<file path="config.mk">
export PLATFORM = ihp-sg13g2
export DESIGN_NAME = seq_booth_multiplier_flat
export DESIGN_NICKNAME = d
export VERILOG_FILES = /design/src/rtl/seq_booth_multiplier_if.sv /design/src/rtl/seq_booth_multiplier.sv /design/src/flat_wrapper.sv
export SDC_FILE = /design/constraint.sdc
export NUM_CORES = 1
export LEC_CHECK = 0
export BUFFER_PORTS_ARGS = -buffer_cell sg13g2_buf_2
export CAP_MARGIN = 20
export CORE_MARGIN = 22
export CORE_UTILIZATION = 40
export DETAILED_ROUTE_END_ITERATION = 8
export GPL_ROUTABILITY_DRIVEN = 0
export HOLD_SLACK_MARGIN = 0.02
export PLACE_DENSITY_LB_ADDON = 0.15
export SLEW_MARGIN = 5
export SYNTH_ARGS = -nofsm -noshare
export SYNTH_HDL_FRONTEND = slang
export SYNTH_SLANG_ARGS = --single-unit
</file>
<file path="constraint.sdc">
create_clock -name clk -period 4.4 [get_ports clk]
set_input_delay 0.88 -clock clk [delete_from_list [all_inputs] [get_ports clk]]
set_output_delay 0.88 -clock clk [all_outputs]
set_load 0.02 [all_outputs]
</file>
<file path="src/rtl/seq_booth_multiplier_if.sv">
// Start/done handshake bundle for the sequential Booth multiplier.
// master drives the request, slave returns status and the registered product.
interface seq_booth_multiplier_if #(
  parameter int WIDTH = 32
);
  logic               start;
  logic               signed_mode;
  logic [WIDTH-1:0]   multiplicand;
  logic [WIDTH-1:0]   multiplier;
  logic               busy;
  logic               done;
  logic [2*WIDTH-1:0] product;

  modport master (
    output start, signed_mode, multiplicand, multiplier,
    input  busy, done, product
  );

  modport slave (
    input  start, signed_mode, multiplicand, multiplier,
    output busy, done, product
  );
endinterface

</file>
<file path="src/rtl/seq_booth_multiplier.sv">
// Multi-cycle radix-4 Booth multiplier, one digit per clock.
// Optional BOOTH_ZERO_BYPASS_EN: zero operands finish in one cycle.
module seq_booth_multiplier #(
  parameter int WIDTH = 32
) (
  input logic                  clk,
  input logic                  clr,
  seq_booth_multiplier_if.slave mul
);
  localparam int E  = WIDTH + 2;
  localparam int N  = E / 2;
  localparam int CW = $clog2(N + 1);

  typedef enum logic [1:0] {
    IDLE,
    RUN,
    DONE
  } state_t;

  state_t             state;
  state_t             state_n;
  logic [2*E-1:0]     acc;
  logic [2*E-1:0]     acc_sum;
  logic [2*E-1:0]     acc_n;
  logic [E:0]         q;
  logic [E-1:0]       m;
  logic [E-1:0]       pp;
  logic [CW-1:0]      cnt;
  logic [2*WIDTH-1:0] product;
  logic               busy;
  logic               done;
  logic               accept;
  logic               last;
  logic               skip;
  logic [E-1:0]       m_ext;
  logic [E-1:0]       q_ext;

  assign accept = mul.start && (state != RUN);
  assign last   = (state == RUN) && (cnt == CW'(N - 1));

`ifdef BOOTH_ZERO_BYPASS_EN
  assign skip = (mul.multiplicand == '0) ||
                (mul.multiplier == '0);
`else
  assign skip = 1'b0;
`endif

  // Two extra bits keep unsigned operands positive in E-bit two's complement.
  assign m_ext = {{2{mul.signed_mode & mul.multiplicand[WIDTH-1]}},
                  mul.multiplicand};
  assign q_ext = {{2{mul.signed_mode & mul.multiplier[WIDTH-1]}},
                  mul.multiplier};

  always_ff @(posedge clk) begin
    if (clr) begin
      state <= IDLE;
    end else begin
      state <= state_n;
    end
  end

  always_comb begin
    state_n = state;
    unique case (state)
      IDLE, DONE: begin
        if (accept) begin
          state_n = skip ? DONE : RUN;
        end else begin
          state_n = IDLE;
        end
      end
      RUN: begin
        state_n = last ? DONE : RUN;
      end
      default: begin
        state_n = IDLE;
      end
    endcase
  end

  always_comb begin
    busy = 1'b0;
    done = 1'b0;
    unique case (state)
      RUN:     busy = 1'b1;
      DONE:    done = 1'b1;
      default: begin
        busy = 1'b0;
        done = 1'b0;
      end
    endcase
  end

  always_comb begin
    pp = '0;
    unique case (q[2:0])
      3'b001, 3'b010: pp = m;
      3'b011:         pp = m << 1;
      3'b100:         pp = -(m << 1);
      3'b101, 3'b110: pp = -m;
      default:        pp = '0;
    endcase
  end

  assign acc_sum = {acc[2*E-1:E] + pp, acc[E-1:0]};
  assign acc_n   = $signed(acc_sum) >>> 2;

  always_ff @(posedge clk) begin
    if (clr) begin
      acc     <= '0;
      q       <= '0;
      m       <= '0;
      cnt     <= '0;
      product <= '0;
    end else if (accept) begin
      acc <= '0;
      cnt <= '0;
      m   <= m_ext;
      q   <= {q_ext, 1'b0};
      if (skip) begin
        product <= '0;
      end
    end else if (state == RUN) begin
      acc <= acc_n;
      q   <= $signed(q) >>> 2;
      cnt <= cnt + CW'(1);
      if (last) begin
        product <= acc_n[2*WIDTH-1:0];
      end
    end
  end

  assign mul.busy    = busy;
  assign mul.done    = done;
  assign mul.product = product;
endmodule

</file>
<file path="src/flat_wrapper.sv">
// flat-port wrapper written by rule: the top's interface ports become plain ports
module seq_booth_multiplier_flat 
#(
  parameter int WIDTH = 32
)
  (clk, clr, mul_start, mul_signed_mode, mul_multiplicand, mul_multiplier, mul_busy, mul_done, mul_product);
  seq_booth_multiplier_if #(.WIDTH(WIDTH)) mul_i ();
  input logic clk;
  input logic clr;
  input wire logic [$bits(mul_i.start)-1:0] mul_start;
  input wire logic [$bits(mul_i.signed_mode)-1:0] mul_signed_mode;
  input wire logic [$bits(mul_i.multiplicand)-1:0] mul_multiplicand;
  input wire logic [$bits(mul_i.multiplier)-1:0] mul_multiplier;
  output wire logic [$bits(mul_i.busy)-1:0] mul_busy;
  output wire logic [$bits(mul_i.done)-1:0] mul_done;
  output wire logic [$bits(mul_i.product)-1:0] mul_product;
  assign mul_i.start = mul_start;
  assign mul_i.signed_mode = mul_signed_mode;
  assign mul_i.multiplicand = mul_multiplicand;
  assign mul_i.multiplier = mul_multiplier;
  assign mul_busy = mul_i.busy;
  assign mul_done = mul_i.done;
  assign mul_product = mul_i.product;
  seq_booth_multiplier #(.WIDTH(WIDTH)) u_core (.clk(clk), .clr(clr), .mul(mul_i));
endmodule
</file>
# --- Yosys cells after proc, flatten, opt, wreduce, memory -nomap -nowiden ---
# Index checks and enable logic that the tools add are counted.
totals:
  regBits: 205
  input_bits: 68
  output_inout_bits: 66
  elab_cells: 45
classes:
  addsub: 4
  n_eq_ne: 10
  mux: 11
  n_bitwise: 3
  n_reduce_logical: 9
op_table:
  columns: ["op", "count"]
  rows:
  - ["two-way mux 64 bit", 3]
  - ["case mux 34 bit (4 select lines)", 1]
  - ["negator 34 bit", 2]
  - ["two-way mux 35 bit", 1]
  - ["adder 34 bit", 1]
  - ["two-way mux 34 bit", 1]
  - ["== test 3 bit, second input constant", 3]
  - ["OR reduction 2 bit", 4]
  - ["== test 3 x 2 -> 1 bit, second input constant", 2]
  - ["adder 5 x 1 -> 5 bit, second input constant", 1]
  - ["== test 5 bit, second input constant", 1]
  - ["case mux 2 bit (2 select lines)", 1]
  - ["== test 3 x 1 -> 1 bit, second input constant", 1]
  - ["two-way mux 1 bit", 3]
  - ["AND reduction 3 bit", 1]
  - ["bitwise AND 1 bit", 2]
  - ["== test 2 x 1 -> 1 bit, second input constant", 1]
  - ["== test 2 bit, second input constant", 1]
  - ["logical AND 1 bit", 2]
  - ["zero test 2 bit", 1]
  - ["two-way mux 2 bit", 1]
  - ["!= test 2 x 1 -> 1 bit, second input constant", 1]
  - ["nonzero test 2 bit", 1]
  - ["NOT 1 bit", 1]

# --- Logic depth before layout (Yosys ltp) ---
# Gate-level depths: netlist of run 1.
depth:
  word_depth: 7
  mapped_depth: 25
  mapped_depth_nobuf: 20

# --- Least setup slack after synthesis of run 1 ---
# Ideal clock, no wire load.
synth_path:
  path_type: "register to register"
  startpoint: "register u_core.m[0]"
  endpoint: "register u_core.acc[64]"
  setup_time_ns: 0.118
  t_arrival_ns: 3.323
  t_required_ns: 4.282
  path_slack_ns: 0.959
  path_stages_with_launch: 24
  n_path_buf: 3
  synth_period_minus_slack_ns: 3.441
  path_cell_list: "dfrbpq_1 > buf_8 > nor4_2 > nand4_1 > buf_1 > or4_1 > buf_2 > nor4_1 > a21oi_1 > nand2_1 > o21ai_1 > a221oi_1 > a21o_1 > xnor2_1 > nor3_1 > nand2_1 > nor4_1 > nor3_2 > a221oi_1 > nor4_1 > nor4_2 > mux2_1 > mux2_1 > nand2_2"
synth_via:
  elab_chain_cells: 3
  elab_cells_between_ends: 4
  classes_between: "3 x add/sub; 1 x mux"
synth_rtl:
  columns: ["element", "line_no", "text"]
  rows:
  - ["start, declared", "seq_booth_multiplier.sv:26", "logic [E-1:0] m;"]
  - ["start signal, assigned", "seq_booth_multiplier.sv:118", "m <= m_ext;"]
  - ["negator 34 bit (on tied branches)", "seq_booth_multiplier.sv:100, seq_booth_multiplier.sv:99", null]
  - ["case mux 34 bit (4 select lines) (*)", "seq_booth_multiplier.sv:96", "unique case (q[2:0])"]
  - ["adder 34 bit (*)", "seq_booth_multiplier.sv:105", "assign acc_sum = {acc[2*E-1:E] + pp, acc[E-1:0]};"]
  - ["end signal, assigned", "seq_booth_multiplier.sv:124", "acc <= acc_n;"]
  - ["end, declared", "seq_booth_multiplier.sv:22", "logic [2*E-1:0] acc;"]
# Every way passes the cells marked *; elsewhere a longest branch is shown, timed or not.
# A chain may end at the register's enable or synchronous reset.

# --- Final worst setup path of run 1 ---
layout_path:
  startpoint: "register u_core.q[1]"
  endpoint: "register, netlist name u_core.acc[65]"
layout_via:
  elab_chain_cells: 4
  elab_cells_between_ends: 10
  classes_between: "1 x add/sub; 6 x eq/ne; 1 x mux; 2 x reduce/logical"
layout_rtl:
  columns: ["element", "line_no", "text"]
  rows:
  - ["start, declared", "seq_booth_multiplier.sv:25", "logic [E:0] q;"]
  - ["start signal, assigned", "seq_booth_multiplier.sv:119", "q <= {q_ext, 1'b0};"]
  - ["start signal, assigned", "seq_booth_multiplier.sv:125", "q <= $signed(q) >>> 2;"]
  - ["== test 3 bit, or another cell as far along", "seq_booth_multiplier.sv:96", null]
  - ["OR reduction 2 bit", "seq_booth_multiplier.sv:96", null]
  - ["case mux 34 bit (4 select lines) (*)", "seq_booth_multiplier.sv:96", null]
  - ["adder 34 bit (*)", "seq_booth_multiplier.sv:105", null]
# Marks and branches as above.

==> flow_summary_export.csv, run 1 <==
group,metric,value,unit
power_and_ir_drop,p_sw,0.973,mW
floorplan,die_area,0.0832,mm2
power_and_ir_drop,vdd_ir_drop_max,4.48,mV
synthesis,synth_top_cell_area_share,0.416,
routing,drt_iter0_drc,701,
finish,antenna_cells,0,
clock_network,hold_buffers,0,
finish,fill_cells,3648,
clock_network,cts_tree,"built",
clock_network,clock-sinks,203,
power_and_ir_drop,p_per_area,171,mW/mm2
floorplan,dieWidth,289,um
timing,setup_viol_count_final,0,
routing,drt_first_pass_iters,5,
synthesis,syn_area,0.0239,mm2
floorplan,tapCellCount,0,
clock_network,clkTransAtPathRegs,0.03,ns
setup_path,path_class,"register to register",
finish,post-route-cell-area,0.0281,mm2
power_and_ir_drop,switching_share,0.203,
grt,globalRouteOverflowTotal,0,
grt,use_metal3,0.119,
timing,hold_viol_final,0,
clock_network,cts_buffers,31,
setup_path,cp-start-kind,"register",
timing,post-route-period-util,0.916,
worst_hold_path,hold_class,"register to register",
setup_path,crit_path_end_kind,"register",
synthesis,synth.distinct_cells,36,
routing,wl_per_cell,24.5,um
power_and_ir_drop,internal_power,3.83,mW
synthesis,synth_area_leaders,"dfrbpq_1 (42%), nand2_1 (8.7%), a21oi_1 (7.8%)",
finish,nNetsFinal,2166,
finish,fin_cells,2099,
timing,fin_tns_setup,0,ns
synthesis,yosysTopAreaCell,"dfrbpq_1",
grt,use_metal4,0.00232,
run,drv_cap,0,
power_and_ir_drop,clkPwrFrac,0.335,
synthesis,avgSynthCellArea,14.0,um2
synthesis,syn_inst,1714,
grt,grt_pass1_vias,12400,
place,dpl.hpwl,40900,um
timing,skew,0.0186,ns
grt,grt-busiest-layer,"Metal2",
timing,grt_setup_unrepaired,"false",
floorplan,core,0.0591,mm2
floorplan,io_pins,134,
synthesis,synthFlopType,"dfrbpq_1",
finish,mostFrequentLayoutCell,"nand2_1",
setup_path,r2r_start,"u_core.q[1]",
clock_network,cts.path.max_buffers,3,
timing,fanout_violations,0,
clock_network,htreeDepth,2,
setup_path,critPathLaunch,"u_core.q[1]",
power_and_ir_drop,pwr-share-comb,0.122,
routing,vias,12100,
clock_network,insertion_delay,0.31,ns
routing,post-route-drc-count,0,
finish,drive_gt1_frac,0.0900,
power_and_ir_drop,p_leak,2040,nW
finish,area_growth,17.4,%
floorplan,die_y,289,um
timing,slew_headroom,0.800,
setup_path,critPathArrivalTime,4.20,ns
synthesis,ys_ff_latch,203,
power_and_ir_drop,seq_power_share,0.543,
timing,period_minus_slack,4.03,ns
place,port_buffers,133,
routing,ant_nets,0,
timing,fmax,248,MHz
timing,drv_slew,0,
timing,worstMarginPinSlew,0.502,ns
floorplan,rows,64,
setup_path,crit_fanout,8,
grt,grt_max_degree,9,
outcome,outcome,"complete, no violations",
setup_path,cp.required,4.57,ns
routing,totalWireLength,51500,um
floorplan,start_util,0.405,
place,dp_cells,2055,
clock_network,cts_root_buf,"buf_8",
setup_path,rrSetupSlack,0.37,ns
synthesis,ys_warn_count,1,
grt,grt_pass1_wl,82000,um
grt,grt_usage,0.0801,
synthesis,seq_area_frac_synth,0.416,
grt,grtUsagemetal2,0.209,
finish,layout_common_cells,"nand2_1 (288), nor2_1 (220), a21oi_1 (206)",
routing,via_per_inst,5.77,
place,post_dp_cell_area,0.0266,mm2
grt,grt_antenna_before_repair,0,
worst_hold_path,min_from,"u_core.mul.product[31]",
==> power groups by stage <==
stage	registers (mW)	logic, mW	clock network [mW]
after detailed placement	2.63	0.576	0
final	2.61	0.585	1.61
after CTS	2.61	0.578	1.63
after floorplan	2.61	0.444	0
after global placement	2.63	0.568	0
after global routing	2.61	0.657	1.71
==> timing repair <==
item                       in CTS  in global routing
resized for setup               0                  1
setup buffers                   0                 10
setup endpoints to repair       0                  6
==> cell usage after synthesis (5+ instances only) <==
master	number
nand2_1	288
nor2_1	220
a21oi_1	206
dfrbpq_1	203
buf_1	149
nor3_1	80
o21ai_1	67
xnor2_1	61
inv_1	39
mux2_1	38
and2_1	34
a221oi_1	32
a22oi_1	32
nand3_1	32
a21o_1	28
nand2b_1	26
xor2_1	26
nor2b_1	22
nand4_1	19
nor4_1	18
or2_1	16
and4_1	12
or4_1	11
buf_2	10
or3_1	9
and3_1	8
nand3b_1	8
nor4_2	5
==> flip-flops by register name (all words and copies together), names as in the netlist <==
signal,count
u_core.cnt,5
u_core.state,2
u_core.m,33
u_core.acc,64
u_core.q,35
u_core.mul.product,64
==> final cells by class <==
class / count / area, um2 / share of cell area
multi-input cells: 1307 / 12500 / 0.445
flip-flops and latches: 203 / 9940 / 0.354
repair buffers: 313 / 2530 / 0.0900
tie cells: 203 / 1470 / 0.0525
clock buffers: 34 / 1430 / 0.0511
inverters: 39 / 212 / 0.00756
==> per-stage QoR <==
stage	setup WS [ns]	utilization	hold slack (ns)	total power, mW
6_report	0.372	0.475	0.296	4.80
3_3_place_gp	0.471	0.449	0.287	3.20
4_1_cts	0.316	0.473	0.299	4.82
5_1_grt	0.0149	0.475	0.313	4.98
3_5_place_dp	0.368	0.449	0.292	3.21
2_1_floorplan	0.959	-	0.273	3.05
==> per-layer routing <==
metal	up-vias	routed length (um)	share of wire
Metal5	-	7	0.00014
Metal4	4	1130	0.022
Metal3	196	21200	0.41
Metal2	5374	29200	0.57
Metal1	6529	-	-
==> cell families after synthesis <==
group,synth area share
buffers and inverters,0.0621
muxes,0.0288
xor gates and xnor gates,0.0528
other,0.000304
and+or+nand+nor,0.285
DFF,0.416
AOI/OAI and AO/OA,0.155
==> critical path: stages, from the launching register on <==
cell and delay (ns):
dfrbpq_1 0.26, buf_1 0.19, buf_1 0.17, buf_2 0.15, and2_1 0.14, a22oi_1 0.08
a221oi_1 0.25, nor4_1 0.11, a221oi_1 0.15, and3_1 0.16, a221oi_1 0.11, a21o_2 0.19
a21oi_1 0.11, a221oi_1 0.11, buf_2 0.11, a21oi_2 0.09, a221oi_1 0.14, nor4_1 0.26
nor3_2 0.12, a221oi_1 0.14, nor4_1 0.11, nor4_2 0.32, a21o_1 0.19, a22oi_1 0.08
nor4_2 0.15
==> worst paths after layout <==
path | end | cells after the start
max | u_core.acc[65] | 24
min | u_core.mul.product[31] | 2
max reg2reg | u_core.acc[65] | 24
min reg2reg | u_core.mul.product[31] | 2
Power figures use the tool's default switching activity.
==> inputs of run 2 (changes only) <==
--- a/config.mk
+++ b/config.mk
@@ -13,6 +13,7 @@
 export GPL_ROUTABILITY_DRIVEN = 0
 export HOLD_SLACK_MARGIN = 0.02
 export PLACE_DENSITY_LB_ADDON = 0.15
+export REMOVE_ABC_BUFFERS = 1
 export SLEW_MARGIN = 5
 export SYNTH_ARGS = -nofsm -noshare
 export SYNTH_HDL_FRONTEND = slang
==> flow_summary_export.csv, run 2 (synthesized netlist as in run 1, its figures left out) <==
group,metric,value,unit
floorplan,dieWidth,289,um
clock_network,clkTransAtPathRegs,0.03,ns
floorplan,die_y,289,um
setup_path,crit_fanout,8,
place,dpl.hpwl,40300,um
floorplan,tapCellCount,0,
worst_hold_path,min_to,"u_core.mul.product[23]",
setup_path,crit_path_end_kind,"register",
routing,metal4_length,1420,um
timing,setup_viol_count_final,0,
power_and_ir_drop,internal_power,3.83,mW
timing,worstMarginPinSlew,0.423,ns
setup_path,max_stage_delay,0.34,ns
place,place_ws,0.318,ns
setup_path,rrSetupSlack,0.31,ns
clock_network,post-cts-setup-buffers,0,
timing,skew,0.0157,ns
outcome,outcome,"complete, no violations",
setup_path,cp.required,4.57,ns
setup_path,crit_slowest_cell,"or4_1",
timing,drv_slew,0,
clock_network,post_cts_resized,0,
timing,fin_ws,0.309,ns
setup_path,path_class,"register to register",
finish,layout_common_cells,"nand2_1 (288), nor2_1 (220), a21oi_1 (206)",
grt,use_metal3,0.124,
power_and_ir_drop,p_leak,2040,nW
timing,post-route-period-util,0.930,
finish,antenna_cells,0,
routing,post-route-drc-count,0,
finish,drive_gt1_frac,0.0878,
power_and_ir_drop,pwr-share-comb,0.121,
clock_network,cts_root_buf,"buf_8",
finish,postLayoutCoreUtil,0.474,
clock_network,cts_buffers,31,
timing,fanout_violations,0,
power_and_ir_drop,clkPwrFrac,0.335,
finish,nNetsFinal,2162,
grt,use_metal4,0.00160,
grt,grt_pass1_wl,80400,um
setup_path,crit_buf_inv,2,
setup_path,path_cells,"buf_1 -> or4_1 -> buf_1 -> or2_1 -> mux2_1 -> a22oi_1 -> xor2_1 -> and3_1 -> a221oi_1 -> a21o_2 -> a21oi_1 -> a221oi_1 -> nand3_1 -> a221oi_1 -> nor4_1 -> nor3_2 -> a221oi_1 -> nor4_1 -> nor4_2 -> o21ai_1 -> a22oi_1 -> nor4_2",
grt,grtUsagemetal2,0.197,
worst_hold_path,min_path_cells,2,
worst_hold_path,hold_class,"register to register",
grt,grt_pass1_vias,12300,
setup_path,rr_endpoint,"u_core.acc[65]",
clock_network,cts_tree,"built",
setup_path,cpLargestDelayFamily,"simple AND/OR/NAND/NOR gates",
floorplan,start_util,0.405,
timing,period_minus_slack,4.09,ns
place,dp_cells,2059,
clock_network,hold_buffers,0,
timing,slew_headroom,0.831,
setup_path,critPathArrivalTime,4.26,ns
finish,fill_cells,3665,
setup_path,reg2reg_depth,22,
setup_path,r2r_start,"u_core.m[1]",
run,drv_cap,0,
power_and_ir_drop,switching_share,0.201,
routing,totalWireLength,50900,um
setup_path,cp-start-kind,"register",
finish,mostFrequentLayoutCell,"nand2_1",
setup_path,worst_path_most_repeated_cell,"a221oi_1",
power_and_ir_drop,p_per_area,171,mW/mm2
timing,fmax,244,MHz
clock_network,htreeDepth,2,
routing,wl_per_cell,24.3,um
place,post_dp_cell_area,0.0266,mm2
routing,drt_first_pass_iters,5,
floorplan,core,0.0591,mm2
place,port_buffers,133,
finish,post-route-cell-area,0.0280,mm2
clock_network,insertion_delay,0.31,ns
finish,area_growth,17.2,%
power_and_ir_drop,seq_power_share,0.544,
routing,ant_nets,0,
timing,grt_setup_unrepaired,"false",
routing,wl_metal3,22300,um
grt,grt_antenna_before_repair,0,
power_and_ir_drop,vdd_ir_drop_max,3.12,mV
grt,grt-busiest-layer,"Metal2",
worst_hold_path,min_from,"u_core.mul.product[23]",
finish,fin_cells,2095,
floorplan,die_area,0.0832,mm2
finish,largestRegisters,"u_core.acc (64), u_core.mul.product (64), u_core.q (35)",
routing,via_per_inst,5.82,
grt,globalRouteOverflowTotal,0,
routing,drt_iter0_drc,486,
routing,metal2Wirelength,27200,um
power_and_ir_drop,p_total,4.79,mW
grt,grt_max_degree,9,
floorplan,io_pins,134,
power_and_ir_drop,p_sw,0.965,mW
grt,grt_usage,0.0787,
floorplan,rows,64,
clock_network,clock-sinks,203,
clock_network,cts.path.max_buffers,3,
routing,vias,12200,
timing,hold_viol_final,0,
-- run 2: area by class of cell --
cell class | count | area (um2) | area share
sequential | 203 | 9940 | 0.355
multi-input combinational | 1307 | 12500 | 0.445
tie | 203 | 1470 | 0.0526
clock buffer | 34 | 1430 | 0.0511
timing repair buffer | 309 | 2490 | 0.0890
inverter | 39 | 212 | 0.00757
-- run 2: stage by stage --
| step | TNS [ns] | hold slack, ns |
|---|---|---|
| finish | 0 | 0.295 |
| detailed placement | 0 | 0.291 |
| global placement | 0 | 0.287 |
| global route | 0 | 0.312 |
| CTS | 0 | 0.298 |
| floorplan | -126.54 | 0.266 |
-- run 2: power by group through the flow --
stage	Clock (mW)	Combinational (mW)	Sequential, mW
after floorplan	0	0.379	2.64
after global placement	0	0.568	2.63
after detailed placement	0	0.576	2.63
after CTS	1.63	0.579	2.61
after global routing	1.70	0.651	2.61
final	1.60	0.581	2.61
-- run 2: per-layer routing --
metal | share of wire | up-vias
Metal2 | 0.53 | 5429
Metal3 | 0.44 | 240
Metal1 | - | 6526
Metal5 | 0 | -
Metal4 | 0.028 | 0
-- run 2: worst max-delay path by stage --
stage | from | end | slack [ns] | cells after the start
5_1_grt | u_core.m[1] | u_core.acc[65] | 0.001 | 22
6_report | u_core.m[1] | u_core.acc[65] | 0.31 | 22
3_3_place_gp | u_core.m[1] | u_core.acc[65] | 0.39 | 22
2_1_floorplan | u_core.state[0] | u_core.mul.product[46] | -2.11 | 5
4_1_cts | u_core.m[1] | u_core.acc[65] | 0.29 | 22
3_5_place_dp | u_core.m[1] | u_core.acc[65] | 0.32 | 22
-- run 2: tightest hold or removal path: cells and delay by family, from the launching register on --
family	cells	cell delay, ns
and+or+nand+nor	1	0.03
DFF	1	0.17
AOI/OAI and AO/OA	1	0.05
==> inputs of run 3 (changes only) <==
--- a/config.mk
+++ b/config.mk
@@ -7,7 +7,6 @@
 export LEC_CHECK = 0
 export BUFFER_PORTS_ARGS = -buffer_cell sg13g2_buf_2
 export CAP_MARGIN = 20
-export CORE_MARGIN = 22
 export CORE_UTILIZATION = 40
 export DETAILED_ROUTE_END_ITERATION = 8
 export GPL_ROUTABILITY_DRIVEN = 0
@@ -18,3 +17,4 @@
 export SYNTH_ARGS = -nofsm -noshare
 export SYNTH_HDL_FRONTEND = slang
 export SYNTH_SLANG_ARGS = --single-unit
+export TNS_END_PERCENT = 50
==> constraint.sdc (replaced) <==
create_clock -name clk -period 5.18 [get_ports clk]
set_input_delay 1.036 -clock clk [delete_from_list [all_inputs] [get_ports clk]]
set_output_delay 1.036 -clock clk [all_outputs]
set_load 0.02 [all_outputs]
==> flow_summary_export.csv, run 3 (synthesized netlist as in run 1, its figures left out) <==
group,metric,value,unit
clock_network,post_cts_resized,0,
timing,post-route-period-util,0.813,
routing,drt_iter0_drc,545,
routing,via_per_inst,5.84,
finish,area_growth,16.9,%
finish,largestRegisters,"u_core.acc (64), u_core.mul.product (64), u_core.q (35)",
finish,antenna_cells,0,
setup_path,cp.required,5.35,ns
outcome,outcome,"complete, no violations",
floorplan,start_util,0.405,
grt,grt_pass1_wl,80400,um
timing,period_minus_slack,4.21,ns
grt,globalRouteOverflowTotal,0,
timing,worstMarginPinSlew,0.469,ns
finish,post-route-cell-area,0.0280,mm2
grt,grt_usage,0.0846,
setup_path,crit_buf_inv,3,
routing,ant_nets,0,
timing,hold_viol_final,0,
finish,mostFrequentLayoutCell,"nand2_1",
power_and_ir_drop,p_leak,2040,nW
worst_hold_path,hold_class,"register to register",
setup_path,path_class,"register to register",
setup_path,cp-start-kind,"register",
finish,nNetsFinal,2153,
clock_network,post-cts-setup-buffers,0,
timing,fanout_violations,0,
routing,drt_first_pass_iters,4,
floorplan,die_area,0.0781,mm2
floorplan,io_pins,134,
floorplan,rows,64,
finish,layout_common_cells,"nand2_1 (288), nor2_1 (220), a21oi_1 (206)",
setup_path,worst_path_most_repeated_cell,"a221oi_1",
routing,wl_per_cell,24.3,um
floorplan,tapCellCount,0,
clock_network,clkTransAtPathRegs,0.03,ns
setup_path,critPathArrivalTime,4.39,ns
finish,drive_gt1_frac,0.0868,
routing,totalWireLength,50800,um
grt,grt_antenna_before_repair,0,
clock_network,clock-sinks,203,
setup_path,cpLargestDelayFamily,"compound AO/OA/AOI/OAI gates",
routing,vias,12200,
clock_network,cts_root_buf,"buf_8",
timing,fin_tns_setup,0,ns
finish,fill_cells,3624,
clock_network,cts.path.max_buffers,3,
setup_path,crit_path_end_kind,"register",
clock_network,cts_buffers,31,
power_and_ir_drop,vdd_ir_drop_max,7.86,mV
run,drv_cap,0,
timing,fmax,237,MHz
routing,post-route-drc-count,0,
timing,setup_viol_count_final,0,
timing,skew,0.0130,ns
grt,grt_pass1_vias,12400,
floorplan,die_y,280,um
floorplan,dieWidth,280,um
grt,grt_max_degree,9,
place,post_dp_cell_area,0.0265,mm2
timing,hold_ws,0.290,ns
clock_network,cts_tree,"built",
setup_path,max_stage_delay,0.30,ns
setup_path,crit_slowest_cell,"a221oi_1",
timing,drv_slew,0,
place,place_ws,1.01,ns
floorplan,core,0.0590,mm2
setup_path,crit_fanout,8,
timing,slew_headroom,0.813,
clock_network,insertion_delay,0.31,ns
place,dpl.hpwl,40300,um
power_and_ir_drop,p_per_area,146,mW/mm2
timing,grt_setup_unrepaired,"false",
timing,fin_ws,0.967,ns
setup_path,path_cells,"buf_1 -> or4_1 -> buf_1 -> buf_1 -> o21ai_1 -> nand4_1 -> a22oi_1 -> xor2_1 -> and3_1 -> a221oi_1 -> a21o_2 -> a21oi_1 -> a221oi_1 -> nand3_1 -> a221oi_1 -> nor4_1 -> nor3_2 -> a221oi_1 -> nor4_1 -> nor4_2 -> o21ai_1 -> a22oi_1 -> nor4_2",
clock_network,hold_buffers,0,
place,port_buffers,133,
clock_network,htreeDepth,2,
==> run 3: changes by cell type in the layout (fill, tap and decap cells not counted), sizes merged <==
cell,previous run,this run
buf,343,334
==> run 3: layer usage <==
layer   track usage  wire length (um)
Metal2        0.209             27100
Metal3        0.135             22100
Metal4      0.00182              1490
Metal5            0                67
==> run 3: cell type report <==
cell class | instances | area, um2 | area share
repair buffers | 300 | 2420 | 0.0865
inverters | 39 | 212 | 0.00759
multi-input cells | 1307 | 12500 | 0.446
tie cells | 203 | 1470 | 0.0527
clock buffers | 34 | 1430 | 0.0513
flip-flops and latches | 203 | 9940 | 0.356
==> run 3: stage by stage <==
stage | power, mW | utilization | instances
floorplan | 2.56 | - | 1752
global placement | 2.71 | 0.450 | 2052
detailed placement | 2.72 | 0.450 | 2052
CTS | 4.10 | 0.474 | 2086
global route | 4.22 | 0.474 | 2086
finish | 4.07 | 0.474 | 2086
==> run 3: power breakdown <==
part	internal, mW	total [mW]	switching [mW]
logic	0.184	0.490	0.306
registers	2.18	2.21	0.0295
clock network	0.879	1.37	0.487
total	3.25	4.07	0.823
==> run 3: path summary, 6_finish.rpt <==
path                 start                    end  slack (ns)  cells past startpoint
max            u_core.m[3]         u_core.acc[65]        0.97                     23
min          u_core.acc[2]  u_core.mul.product[0]        0.29                      2
max reg2reg    u_core.m[3]         u_core.acc[65]        0.97                     23
min reg2reg  u_core.acc[2]  u_core.mul.product[0]        0.29                      2
==> run 3: worst min-delay path, stage by stage, from the launching register on <==
cell and delay [ns]:
dfrbpq_1 0.17, nand2_1 0.03, a21oi_1 0.05
